[src/rtl/irq_pkg.sv]
// Shared types and constants for the irq_ctrl interrupt controller.
package irq_pkg;

  typedef enum logic [1:0] {
    ST_IDLE   = 2'd0,
    ST_REQ    = 2'd1,
    ST_ACTIVE = 2'd2
  } irq_state_t;

  localparam logic [1:0] CFG_MASK    = 2'd0;
  localparam logic [1:0] CFG_CLRPEND = 2'd1;
  localparam logic [1:0] CFG_EOI     = 2'd2;

  localparam int DEF_N_SRC = 4;

endpackage

[src/rtl/irq_prio_enc.sv]
// Priority encoder: first set bit of elig, searching upward from start and
// wrapping. A start of 0 gives plain fixed priority (index 0 highest).
module irq_prio_enc #(
  parameter int N_SRC = 4,
  parameter int ID_W  = $clog2(N_SRC)
) (
  input  logic [N_SRC-1:0] elig,
  input  logic [ID_W-1:0]  start,
  output logic             found,
  output logic [ID_W-1:0]  id
);

  always_comb begin
    int idx;
    logic [ID_W-1:0] idx_v;
    idx   = 0;
    idx_v = '0;
    found = 1'b0;
    id    = '0;
    // Walk from the farthest offset down so the nearest hit is the last write.
    for (int i = N_SRC - 1; i >= 0; i--) begin
      idx = int'(start) + i;
      if (idx >= N_SRC) idx = idx - N_SRC;
      idx_v = ID_W'(idx);
      if (elig[idx_v]) begin
        found = 1'b1;
        id    = idx_v;
      end
    end
  end

endmodule

[src/rtl/irq_ctrl.sv]
// Edge-latching interrupt controller driving the core's ExtIRQ/ExtIAck pair.
// Build option: define IRQ_ROUND_ROBIN_EN for rotating arbitration.
module irq_ctrl
  import irq_pkg::*;
#(
  parameter int N     = 64,
  parameter int N_SRC = DEF_N_SRC,
  parameter int ID_W  = $clog2(N_SRC)
) (
  input  logic             CLOCK_50,
  input  logic             reset,
  input  logic [N_SRC-1:0] irq_src,
  input  logic             cfg_we,
  input  logic [1:0]       cfg_addr,
  input  logic [N-1:0]     cfg_wdata,
  output logic             ExtIRQ,
  input  logic             ExtIAck,
  output logic [ID_W-1:0]  irq_id,
  output logic [N_SRC-1:0] pending,
  output logic [N_SRC-1:0] mask,
  output logic [1:0]       fsm_state
);

  // Handshake: ExtIRQ is held high in REQ until ExtIAck is sampled high on a
  // rising edge; that edge completes the transfer and ExtIRQ drops after it.

  irq_state_t       state_q, state_d;
  logic [ID_W-1:0]  cur_id_q, cur_id_d;
  logic             ext_irq_q;
  logic [N_SRC-1:0] prev_q, pending_q, pending_d, mask_q;
  logic [N_SRC-1:0] rise, elig, clr_v, ack_onehot;
  logic             wr_mask, wr_clr, wr_eoi, ack_fire;
  logic             win_found;
  logic [ID_W-1:0]  win_id, start_idx;
  logic             unused_wdata;

  assign unused_wdata = ^cfg_wdata[N-1:N_SRC];

  assign wr_mask  = cfg_we && (cfg_addr == CFG_MASK);
  assign wr_clr   = cfg_we && (cfg_addr == CFG_CLRPEND);
  assign wr_eoi   = cfg_we && (cfg_addr == CFG_EOI);
  assign ack_fire = (state_q == ST_REQ) && ExtIAck;

  assign rise       = irq_src & ~prev_q;
  assign elig       = pending_q & mask_q;
  assign ack_onehot = N_SRC'(1) << cur_id_q;
  assign clr_v      = (wr_clr ? cfg_wdata[N_SRC-1:0] : '0) | (ack_fire ? ack_onehot : '0);
  // New edges are OR-ed in last so a same-cycle set beats any clear.
  assign pending_d  = (pending_q & ~clr_v) | rise;

`ifdef IRQ_ROUND_ROBIN_EN
  logic [ID_W-1:0] rr_ptr_q;

  always_ff @(posedge CLOCK_50 or negedge reset) begin
    if (!reset) begin
      rr_ptr_q <= '0;
    end else if (ack_fire) begin
      rr_ptr_q <= (int'(cur_id_q) == N_SRC - 1) ? '0 : cur_id_q + 1'b1;
    end
  end

  assign start_idx = rr_ptr_q;
`else
  assign start_idx = '0;
`endif

  irq_prio_enc #(.N_SRC(N_SRC), .ID_W(ID_W)) u_prio (
    .elig  (elig),
    .start (start_idx),
    .found (win_found),
    .id    (win_id)
  );

  always_comb begin
    state_d  = state_q;
    cur_id_d = cur_id_q;
    case (state_q)
      ST_IDLE: begin
        if (win_found) begin
          cur_id_d = win_id;
          state_d  = ST_REQ;
        end
      end
      ST_REQ: begin
        if (ExtIAck)               state_d = ST_ACTIVE;
        else if (!mask_q[cur_id_q]) state_d = ST_IDLE;
      end
      ST_ACTIVE: begin
        if (wr_eoi) state_d = ST_IDLE;
      end
      default: state_d = ST_IDLE;
    endcase
  end

  always_ff @(posedge CLOCK_50 or negedge reset) begin
    if (!reset) begin
      state_q   <= ST_IDLE;
      cur_id_q  <= '0;
      ext_irq_q <= 1'b0;
      prev_q    <= '0;
      pending_q <= '0;
      mask_q    <= '0;
    end else begin
      state_q   <= state_d;
      cur_id_q  <= cur_id_d;
      ext_irq_q <= (state_d == ST_REQ);
      prev_q    <= irq_src;
      pending_q <= pending_d;
      if (wr_mask) mask_q <= cfg_wdata[N_SRC-1:0];
    end
  end

  assign ExtIRQ    = ext_irq_q;
  assign irq_id    = cur_id_q;
  assign pending   = pending_q;
  assign mask      = mask_q;
  assign fsm_state = state_q;

endmodule

[config.mk]
export PLATFORM = asap7
export DESIGN_NAME = irq_ctrl
export DESIGN_NICKNAME = d
export VERILOG_FILES = /design/src/rtl/irq_pkg.sv /design/src/rtl/irq_prio_enc.sv /design/src/rtl/irq_ctrl.sv
export SDC_FILE = /design/constraint.sdc
export NUM_CORES = 1
export LEC_CHECK = 0
export CAP_MARGIN = 30
export CORE_ASPECT_RATIO = 1.5
export CORE_MARGIN = 1.2
export CORE_UTILIZATION = 35
export CORNER = BC
export CTS_BUF_LIST = BUFx4_ASAP7_75t_R
export CTS_CLUSTER_SIZE = 14
export DETAILED_ROUTE_END_ITERATION = 10
export DONT_BUFFER_PORTS = 1
export GPL_ROUTABILITY_DRIVEN = 1
export RECOVER_POWER = 50
export SLEW_MARGIN = 20
export SYNTH_ARGS = -nofsm -noshare
export SYNTH_HDL_FRONTEND = slang
export SYNTH_SLANG_ARGS = --single-unit
[constraint.sdc]
# times in ps, capacitances in fF
create_clock -name CLOCK_50 -period 153 [get_ports CLOCK_50]
set_input_delay 0 -clock CLOCK_50 [delete_from_list [all_inputs] [get_ports CLOCK_50]]
set_output_delay 0 -clock CLOCK_50 [all_outputs]
set_load 2 [all_outputs]
==> results of run 1 <==
[power groups by stage]
stage	Clock, µW	Combinational, µW	Sequential, µW
after floorplan	0	255	236
after global placement	0	255	249
after detailed placement	0	257	250
after CTS	103	323	246
after global routing	109	339	250
final	102	323	246
[path summary, 6_finish.rpt]
kind,end,slack (ps),cells past startpoint
setup / recovery,fsm_state[0],11,5
hold / removal,irq_id[1],-0.2,4
setup reg to reg,fsm_state[0],11,5
hold reg to reg,pending[1],51,2
max in group asynchronous,pending[3],139,4
min in group CLOCK_50,mask[1],3,5
[layer usage]
metal,vias to the layer above,part of all wire [%],GRT usage [%]
M7,-,0,0
M6,0,0,0
M5,0,6.0,3.088
M4,16,11,2.684
M3,70,54,13.44
M2,568,28,9.371
M1,404,-,-
[cells by family after synthesis]
group / share of synthesized area, %
AOI/OAI and AO/OA: 19.20
buffers and inverters: 8.978
DFF: 51.87
other: 0.3741
and+or+nand+nor: 19.58
[area by class of cell]
class                      count  area [µm²]
timing repair buffer          59       4.330
clock inverter                 1     0.05832
sequential                    16       6.065
tie                           16      0.6998
multi-input combinational     45       4.534
inverter                      15      0.7436
clock buffer                   3      0.3062
tap                           50       1.458
fill                         187       13.15
[through the flow]
stage                     instances  hold WS [ps]  instance area [µm²]  setup slack [ps]
after floorplan                  95        -16.90                12.35             33.48
after global placement          144        -16.48                13.68             23.44
after detailed placement        144        -16.44                13.68             22.99
after CTS                       205         2.116                18.20             11.16
after global routing            205         1.451                18.20             7.421
final                           205       -0.1567                18.20             10.95
[worst max-delay path: stages (launching register included)]
cell and delay, ps:
DFFASRHQNx1 49, INVx1 22, OA211x2 25, NOR2x1 10, OAI21x1 9, BUFx2 14
[cells in the final DEF, fill, tap and decap left out]
cell type,n
BUFx2,57
DFFASRHQNx1,16
TIEHIx1,16
INVx1,12
NAND2x1,10
OR3x1,4
OR4x1,4
AO32x1,4
OA21x2,4
INVx2,3
OAI21x1,3
NOR2x1,3
AO21x1,3
BUFx4,3
OA211x2,2
OA22x2,2
AOI21x1,2
AND4x1,2
BUFx3,2
INVx5,1
AND3x1,1
AND3x2,1
[flip-flops by register name, indices dropped and copies added (netlist names)]
name / cells
mask: 4
pending: 4
prev_q: 4
fsm_state: 2
irq_id: 2
[what timing repair did]
action                                 4_1_cts  5_1_grt
hold buffers                                57        0
endpoints found under the hold margin       30        0
setup endpoints to repair                    0        0
setup buffers                                0        0
==> run_results.csv, run 1 <==
group,metric,value,unit
yosys,synthFlopType,"DFFASRHQNx1",
status,status,"complete, but fails checks",
clock_network,clkTransAtPathRegs,15,ps
routing,wirelength,299,µm
power_and_ir_drop,powerDensity,36870,mW/mm²
routing,via_per_inst,5.161,
routing,detail-route-antenna-nets,0,
yosys,yosysWarnings,1,
power_and_ir_drop,power_switching_share,39.74,%
global_routing,grt_pass1_wl,495,µm
critical_path,setup.worst_path.start,"mask[3]",
critical_path,critical_path_class,"reg2reg",
floorplanning,io_pins,87,
power_and_ir_drop,power.total,671.0,µW
min_path,hold_class,"in2async",
global_routing,grt_pass1_vias,1086,
floorplanning,coreArea,31.35,µm²
global_routing,gr-usage-all-layers,5.931,%
timing,finalCriticalPeriod,142.1,ps
yosys,synth.most_common_cell,"DFFASRHQNx1",
timing,rsz0062_at_grt,"no",
routing,drt_iter0_drc,40,
timing,worst_slew_pin_slew,55.16,ps
placed_design,port_buffers,0,
yosys,synth_cell_types,22,
routing,drc,0,
power_and_ir_drop,combPwrFrac,48.1,%
routing,wl_m2,85,µm
job,cap_violations,0,
routing,wl_per_cell,1.459,µm
yosys,ys_ff_latch,16,
critical_path,r2r_start,"mask[3]",
power_and_ir_drop,intPower,404.3,µW
floorplanning,die_area,67.48,µm²
placed_design,gp_congestion,0.4648,
power_and_ir_drop,power.share.clock,15.2,%
yosys,synth_top_area_share,51.87,%
timing,setup_tns,0,ps
yosys,synth-seq-area-share,51.87,%
critical_path,endpoint_kind,"flip-flop",
yosys,synth_area,11.69,µm²
floorplanning,rows,25,
critical_path,path_max_fanout,3,
layout,n_antenna_cell,0,
yosys,syn_inst,80,
clock_network,cts_made_buffers,3,
placed_design,dp_hpwl,200.6,µm
routing,dr_wl_m4,32,µm
floorplanning,die_h,9.479,µm
layout,area_growth,55.61,%
timing,drv_slew,0,
power_and_ir_drop,power_frac_seq,36.7,%
clock_network,root_buffer,"BUFx4",
floorplanning,initial_core_util,37.30,%
critical_path,cp_data_required_time,178,ps
clock_network,tritoncts,"built",
power_and_ir_drop,p_sw,266.6,µW
critical_path,arrival,167,ps
power_and_ir_drop,leakagePower,0.008410,µW
timing,fin_crit_sh,92.85,%
clock_network,cts_resized,0,
routing,dr.pass1.iters,2,
yosys,synthArstFlopShare,100.0,%
yosys,avgSynthCellArea,0.1462,µm²
clock_network,htreeDepth,1,
floorplanning,die_x,7.119,µm
power_and_ir_drop,irDropWorstVdd,10660,µV
timing,fin_hold_ws,-0.1567,ps
layout,drive_above_1_share,48.39,%
routing,routed-wl-m3,162,µm
routing,vias,1058,
yosys,yosys.area.top_type,"DFFASRHQNx1",
global_routing,grt_start_max_net_pins,17,
critical_path,cp-start-kind,"flip-flop",
timing,hold_viol,1,
clock_network,clockBufferDepth,2,
layout,postLayoutCoreUtil,58.05,%
yosys,synth_common_cells,"DFFASRHQNx1, INVx1, NAND2x1",
status,violations,"negative hold slack",
timing,fin_skew,1.920,ps
yosys,synthTopCellsByArea,"DFFASRHQNx1, NAND2x1, INVx1, AO32x1, OA21x2",
timing,maxSlewHeadroom,82.76,%
timing,setup_viol,0,
timing,fmax,7.040,GHz
clock_network,clock_latency,38,ps
layout,nets,230,
global_routing,gr-total-overflow,0,
clock_network,cts_num_sinks,16,
No activity file was read; power rests on OpenSTA's default activity.
==> inputs of run 2 (changes only) <==
Settings changed: CAP_MARGIN 30 to default, GPL_TIMING_DRIVEN from default to 0.
==> run 2 against run 1 <==
The flow now finishes without violations. Flip-flop and latch count unchanged. Wire length down 1.3%. Global-route usage down 0.21 points. Critical path type unchanged. Critical endpoint unchanged. Largest cell class unchanged.
==> run_results.csv, run 2 (synthesis gave the netlist of run 1 again) <==
group,metric,value,unit
floorplanning,die_x,7.119,µm
layout,nFillCells,182,
critical_path,endpoint_kind,"flip-flop",
critical_path,crit_slowest_cell,"DFFASRHQNx1",
global_routing,gr-usage-all-layers,5.725,%
timing,finalCriticalPeriod,142.4,ps
global_routing,grt_pass1_vias,1056,
routing,routed-wl-m3,157,µm
layout,drive_above_1_share,48.72,%
routing,wirelength,295,µm
layout,area_growth,56.74,%
power_and_ir_drop,leakagePower,0.008531,µW
placed_design,port_buffers,0,
timing,fmax,7.021,GHz
routing,wl_m2,91,µm
layout,n_antenna_cell,0,
routing,drc,0,
clock_network,clkTransAtPathRegs,15,ps
timing,setup_tns,0,ps
placed_design,dp_hpwl,204.3,µm
routing,drt_iter0_drc,46,
floorplanning,die_h,9.479,µm
floorplanning,initial_core_util,37.30,%
layout,nets,231,
power_and_ir_drop,powerDensity,37310,mW/mm²
floorplanning,die_area,67.48,µm²
timing,fin_skew,1.631,ps
routing,vias,1052,
critical_path,cp_data_required_time,178,ps
floorplanning,io_pins,87,
clock_network,root_buffer,"BUFx4",
routing,wl_per_cell,1.432,µm
timing,setup_viol,0,
routing,dr.pass1.iters,2,
job,cap_violations,0,
floorplanning,coreArea,31.35,µm²
clock_network,htreeDepth,1,
min_path,hold_class,"in2async",
timing,maxSlewHeadroom,83.65,%
timing,rsz0062_at_grt,"no",
status,status,"completed",
timing,hold_viol,0,
clock_network,cts_num_sinks,16,
layout,final_common_cell,"BUFx2",
timing,worst_slew_pin_slew,52.31,ps
critical_path,path_cells,"INVx1, OA211x2, NOR2x1, OAI21x1, BUFx2",
clock_network,clock_latency,38,ps
critical_path,worst_path_largest_cell_delay,49,ps
power_and_ir_drop,power.total,683.8,µW
placed_design,gp_congestion,0.4654,
critical_path,critical_path_class,"reg2reg",
timing,drv_slew,0,
clock_network,tritoncts,"built",
global_routing,grt_start_max_net_pins,17,
global_routing,grt_pass1_wl,481,µm
clock_network,cts_setup_buffers,0,
layout,final_cell_mix,"BUFx2, DFFASRHQNx1, TIEHIx1",
clock_network,clockBufferDepth,2,
critical_path,arrival,167,ps
critical_path,cp-start-kind,"flip-flop",
timing,fin_crit_sh,93.09,%
clock_network,cts_made_buffers,3,
routing,via_per_inst,5.107,
floorplanning,rows,25,
global_routing,gr-total-overflow,0,
power_and_ir_drop,irDropWorstVdd,10780,µV
critical_path,path_max_fanout,3,
routing,detail-route-antenna-nets,0,
routing,dr_wl_m4,31,µm
-- run 2: cell types whose count changed in the layout (fill, tap and decap cells not counted), sizes merged --
cell,delta
BUF,+1
-- run 2: critical path: cells and delay by family, from the launching register on --
kind / cells / cell delay [ps]
AOI/OAI and AO/OA: 2 / 35
buffers and inverters: 2 / 35
and+or+nand+nor: 1 / 10
DFF: 1 / 49
-- run 2: path summary, 6_finish.rpt --
check                            startpoint            to  slack [ps]  cells past startpoint
worst max register to register      mask[3]  fsm_state[0]          11                      5
worst max-delay path                mask[3]  fsm_state[0]          11                      5
worst min-delay path                  reset     irq_id[1]         0.9                      4
min in group CLOCK_50           cfg_addr[0]       mask[1]           3                      5
max in group asynchronous             reset    pending[1]         141                      4
worst min register to register    prev_q[1]    pending[1]          52                      2
-- run 2: metal layers --
metal	up-vias	track usage (%)	part of all wire (%)
M5	0	2.583	5.1
M4	14	2.809	11
M3	59	12.80	53
M2	573	9.422	31
M6	0	0	0
M1	406	-	-
M7	-	0	0
-- run 2: stage by stage --
step	area [µm²]	util [%]	std cells	setup slack (ps)	hold WS, ps
final	18.33	58.47	206	10.57	0.8782
after floorplan	12.35	-	95	33.48	-16.90
after global routing	18.33	58.47	206	5.783	2.015
after CTS	18.33	58.47	206	10.60	2.166
after global placement	13.81	44.05	145	26.40	-16.49
after detailed placement	13.81	44.05	145	25.66	-16.43
-- run 2: area by class of cell --
type	instances	area [µm²]	area share, %
buffer	3	0.3062	1.671
clock buffer	3	0.3062	1.671
clock inverter	1	0.05832	0.3182
inverter	15	0.7436	4.057
multi-input combinational	45	4.534	24.74
sequential	16	6.065	33.09
tap	50	1.458	7.955
tie	16	0.6998	3.819
timing repair buffer	57	4.155	22.67
-- run 2: report_power, final --
part | switching, µW | internal, µW
logic | 183 | 162
registers | 33.8 | 202
clock network | 53.6 | 49.2
total | 270 | 413
-- run 2: what timing repair did --
action,4_1_cts,5_1_grt
hold buffers,57,0
setup endpoints to repair,0,0
endpoints found under the hold margin,30,0
gates resized for setup,0,0
==> inputs of run 3 (changes only) <==
Settings changed: PLACE_DENSITY_LB_ADDON from default to 0.15.
==> run 3 against run 2 <==
Combinational power about the same. Largest cell class unchanged. Worst hold slack better by 1.5 ps. Largest power group unchanged. Register-to-register slack hardly changed. Non-clock buffer count stayed put. Design area down 0.32%. Die area did not move.
==> run_results.csv, run 3 (synthesis gave the netlist of run 1 again) <==
group,metric,value,unit
timing,setup_viol,0,
min_path,hold_class,"in2async",
floorplanning,die_h,9.479,µm
routing,vias,1030,
routing,drc,0,
timing,finalCriticalPeriod,142.6,ps
layout,nets,231,
clock_network,ctsHoldBuffers,57,
floorplanning,io_pins,87,
timing,fin_hold_ws,2.366,ps
clock_network,tritoncts,"built",
routing,dr_wl_m4,31,µm
timing,hold_viol,0,
placed_design,dp_hpwl,208.3,µm
critical_path,arrival,177,ps
timing,drv_slew,0,
timing,fin_crit_sh,93.22,%
layout,final_common_cell,"BUFx2",
critical_path,cp_data_required_time,187,ps
placed_design,port_buffers,0,
timing,setup_tns,0,ps
critical_path,endpoint_kind,"flip-flop",
critical_path,setup.worst_path.start,"fsm_state[1]",
routing,via_per_inst,5.024,
timing,rsz0062_at_grt,"no",
clock_network,clkTransAtPathRegs,14,ps
floorplanning,die_x,7.119,µm
clock_network,cts_setup_buffers,0,
routing,dr.pass1.iters,4,
global_routing,grt_pass1_vias,1093,
critical_path,path_max_fanout,5,
timing,fmax,7.011,GHz
power_and_ir_drop,powerDensity,37130,mW/mm²
timing,maxSlewHeadroom,83.99,%
power_and_ir_drop,leakagePower,0.008498,µW
global_routing,grt_start_max_net_pins,17,
routing,wirelength,299,µm
layout,drive_above_1_share,48.39,%
global_routing,gr-usage-all-layers,5.893,%
floorplanning,initial_core_util,37.30,%
clock_network,cts_made_buffers,3,
critical_path,cp-start-kind,"flip-flop",
clock_network,clock_latency,38,ps
clock_network,htreeDepth,1,
status,status,"completed",
layout,final_cell_mix,"BUFx2, DFFASRHQNx1, TIEHIx1",
critical_path,r2r_start,"fsm_state[1]",
routing,routed-wl-m3,160,µm
layout,area_growth,56.24,%
routing,detail-route-antenna-nets,0,
routing,wl_m2,91,µm
placed_design,gp_congestion,0.4829,
timing,fin_skew,1.951,ps
critical_path,critical_path_class,"reg2reg",
timing,worst_slew_pin_slew,51.24,ps
routing,wl_per_cell,1.459,µm
global_routing,gr-total-overflow,0,
global_routing,grt_pass1_wl,493,µm
floorplanning,rows,25,
clock_network,clockBufferDepth,2,
power_and_ir_drop,irDropWorstVdd,11560,µV
floorplanning,die_area,67.48,µm²
routing,drt_iter0_drc,30,
clock_network,cts_resized,0,
clock_network,cts_num_sinks,16,
clock_network,root_buffer,"BUFx4",
floorplanning,coreArea,31.35,µm²
job,cap_violations,0,
layout,n_antenna_cell,0,
run 3: path summary, 6_finish.rpt:
kind / end / slack, ps / cells after the start
worst max register to register: pending[2] / 10 / 4
worst min register to register: pending[3] / 52 / 2
worst max-delay path: pending[2] / 10 / 4
worst min-delay path: prev_q[3] / 2 / 4
min in group CLOCK_50: mask[1] / 3 / 5
max in group asynchronous: fsm_state[1] / 140 / 4
run 3: stage by stage:
stage	util (%)	setup slack (ps)	instances	cell area, µm²	power, µW
after detailed placement	44.05	25.89	145	13.81	520.7
after global routing	58.28	7.632	205	18.27	703.5
final	58.28	10.37	205	18.27	678.3
after global placement	44.05	26.53	145	13.81	517.5
after CTS	58.28	10.87	205	18.27	679.6
after floorplan	-	33.48	95	12.35	490.7
run 3: critical path, cell delays in order, from the launching register on:
cell and delay (ps):
DFFASRHQNx1 52, NAND2x1 19, OR4x1 31, AO32x1 23, BUFx2 14
run 3: final cells by class:
type,count,area (µm²)
clock buffers,3,0.3062
repair buffers,57,4.155
tie cells,16,0.6998
well taps,50,1.458
plain buffers,3,0.3062
inverters,15,0.7436
flip-flops and latches,16,6.065
fillers,171,13.08
multi-input cells,45,4.534
run 3: routing by layer:
metal / up-vias / GRT usage, % / part of all wire, %
M3: 64 / 13.31 / 54
M1: 405 / - / -
M4: 16 / 2.684 / 10
M2: 545 / 10.03 / 30
M6: 0 / 0 / 0
M7: - / 0 / 0
M5: 0 / 2.331 / 5.0
run 3: where the power goes:
| group | leakage, µW | total [µW] | switching, µW | internal, µW |
|---|---|---|---|---|
| clock network | 0.000228 | 96.3 | 49.1 | 47.2 |
| registers | 0.00192 | 236 | 33.7 | 202 |
| logic | 0.00635 | 346 | 184 | 162 |
| total | 0.00850 | 678 | 267 | 412 |
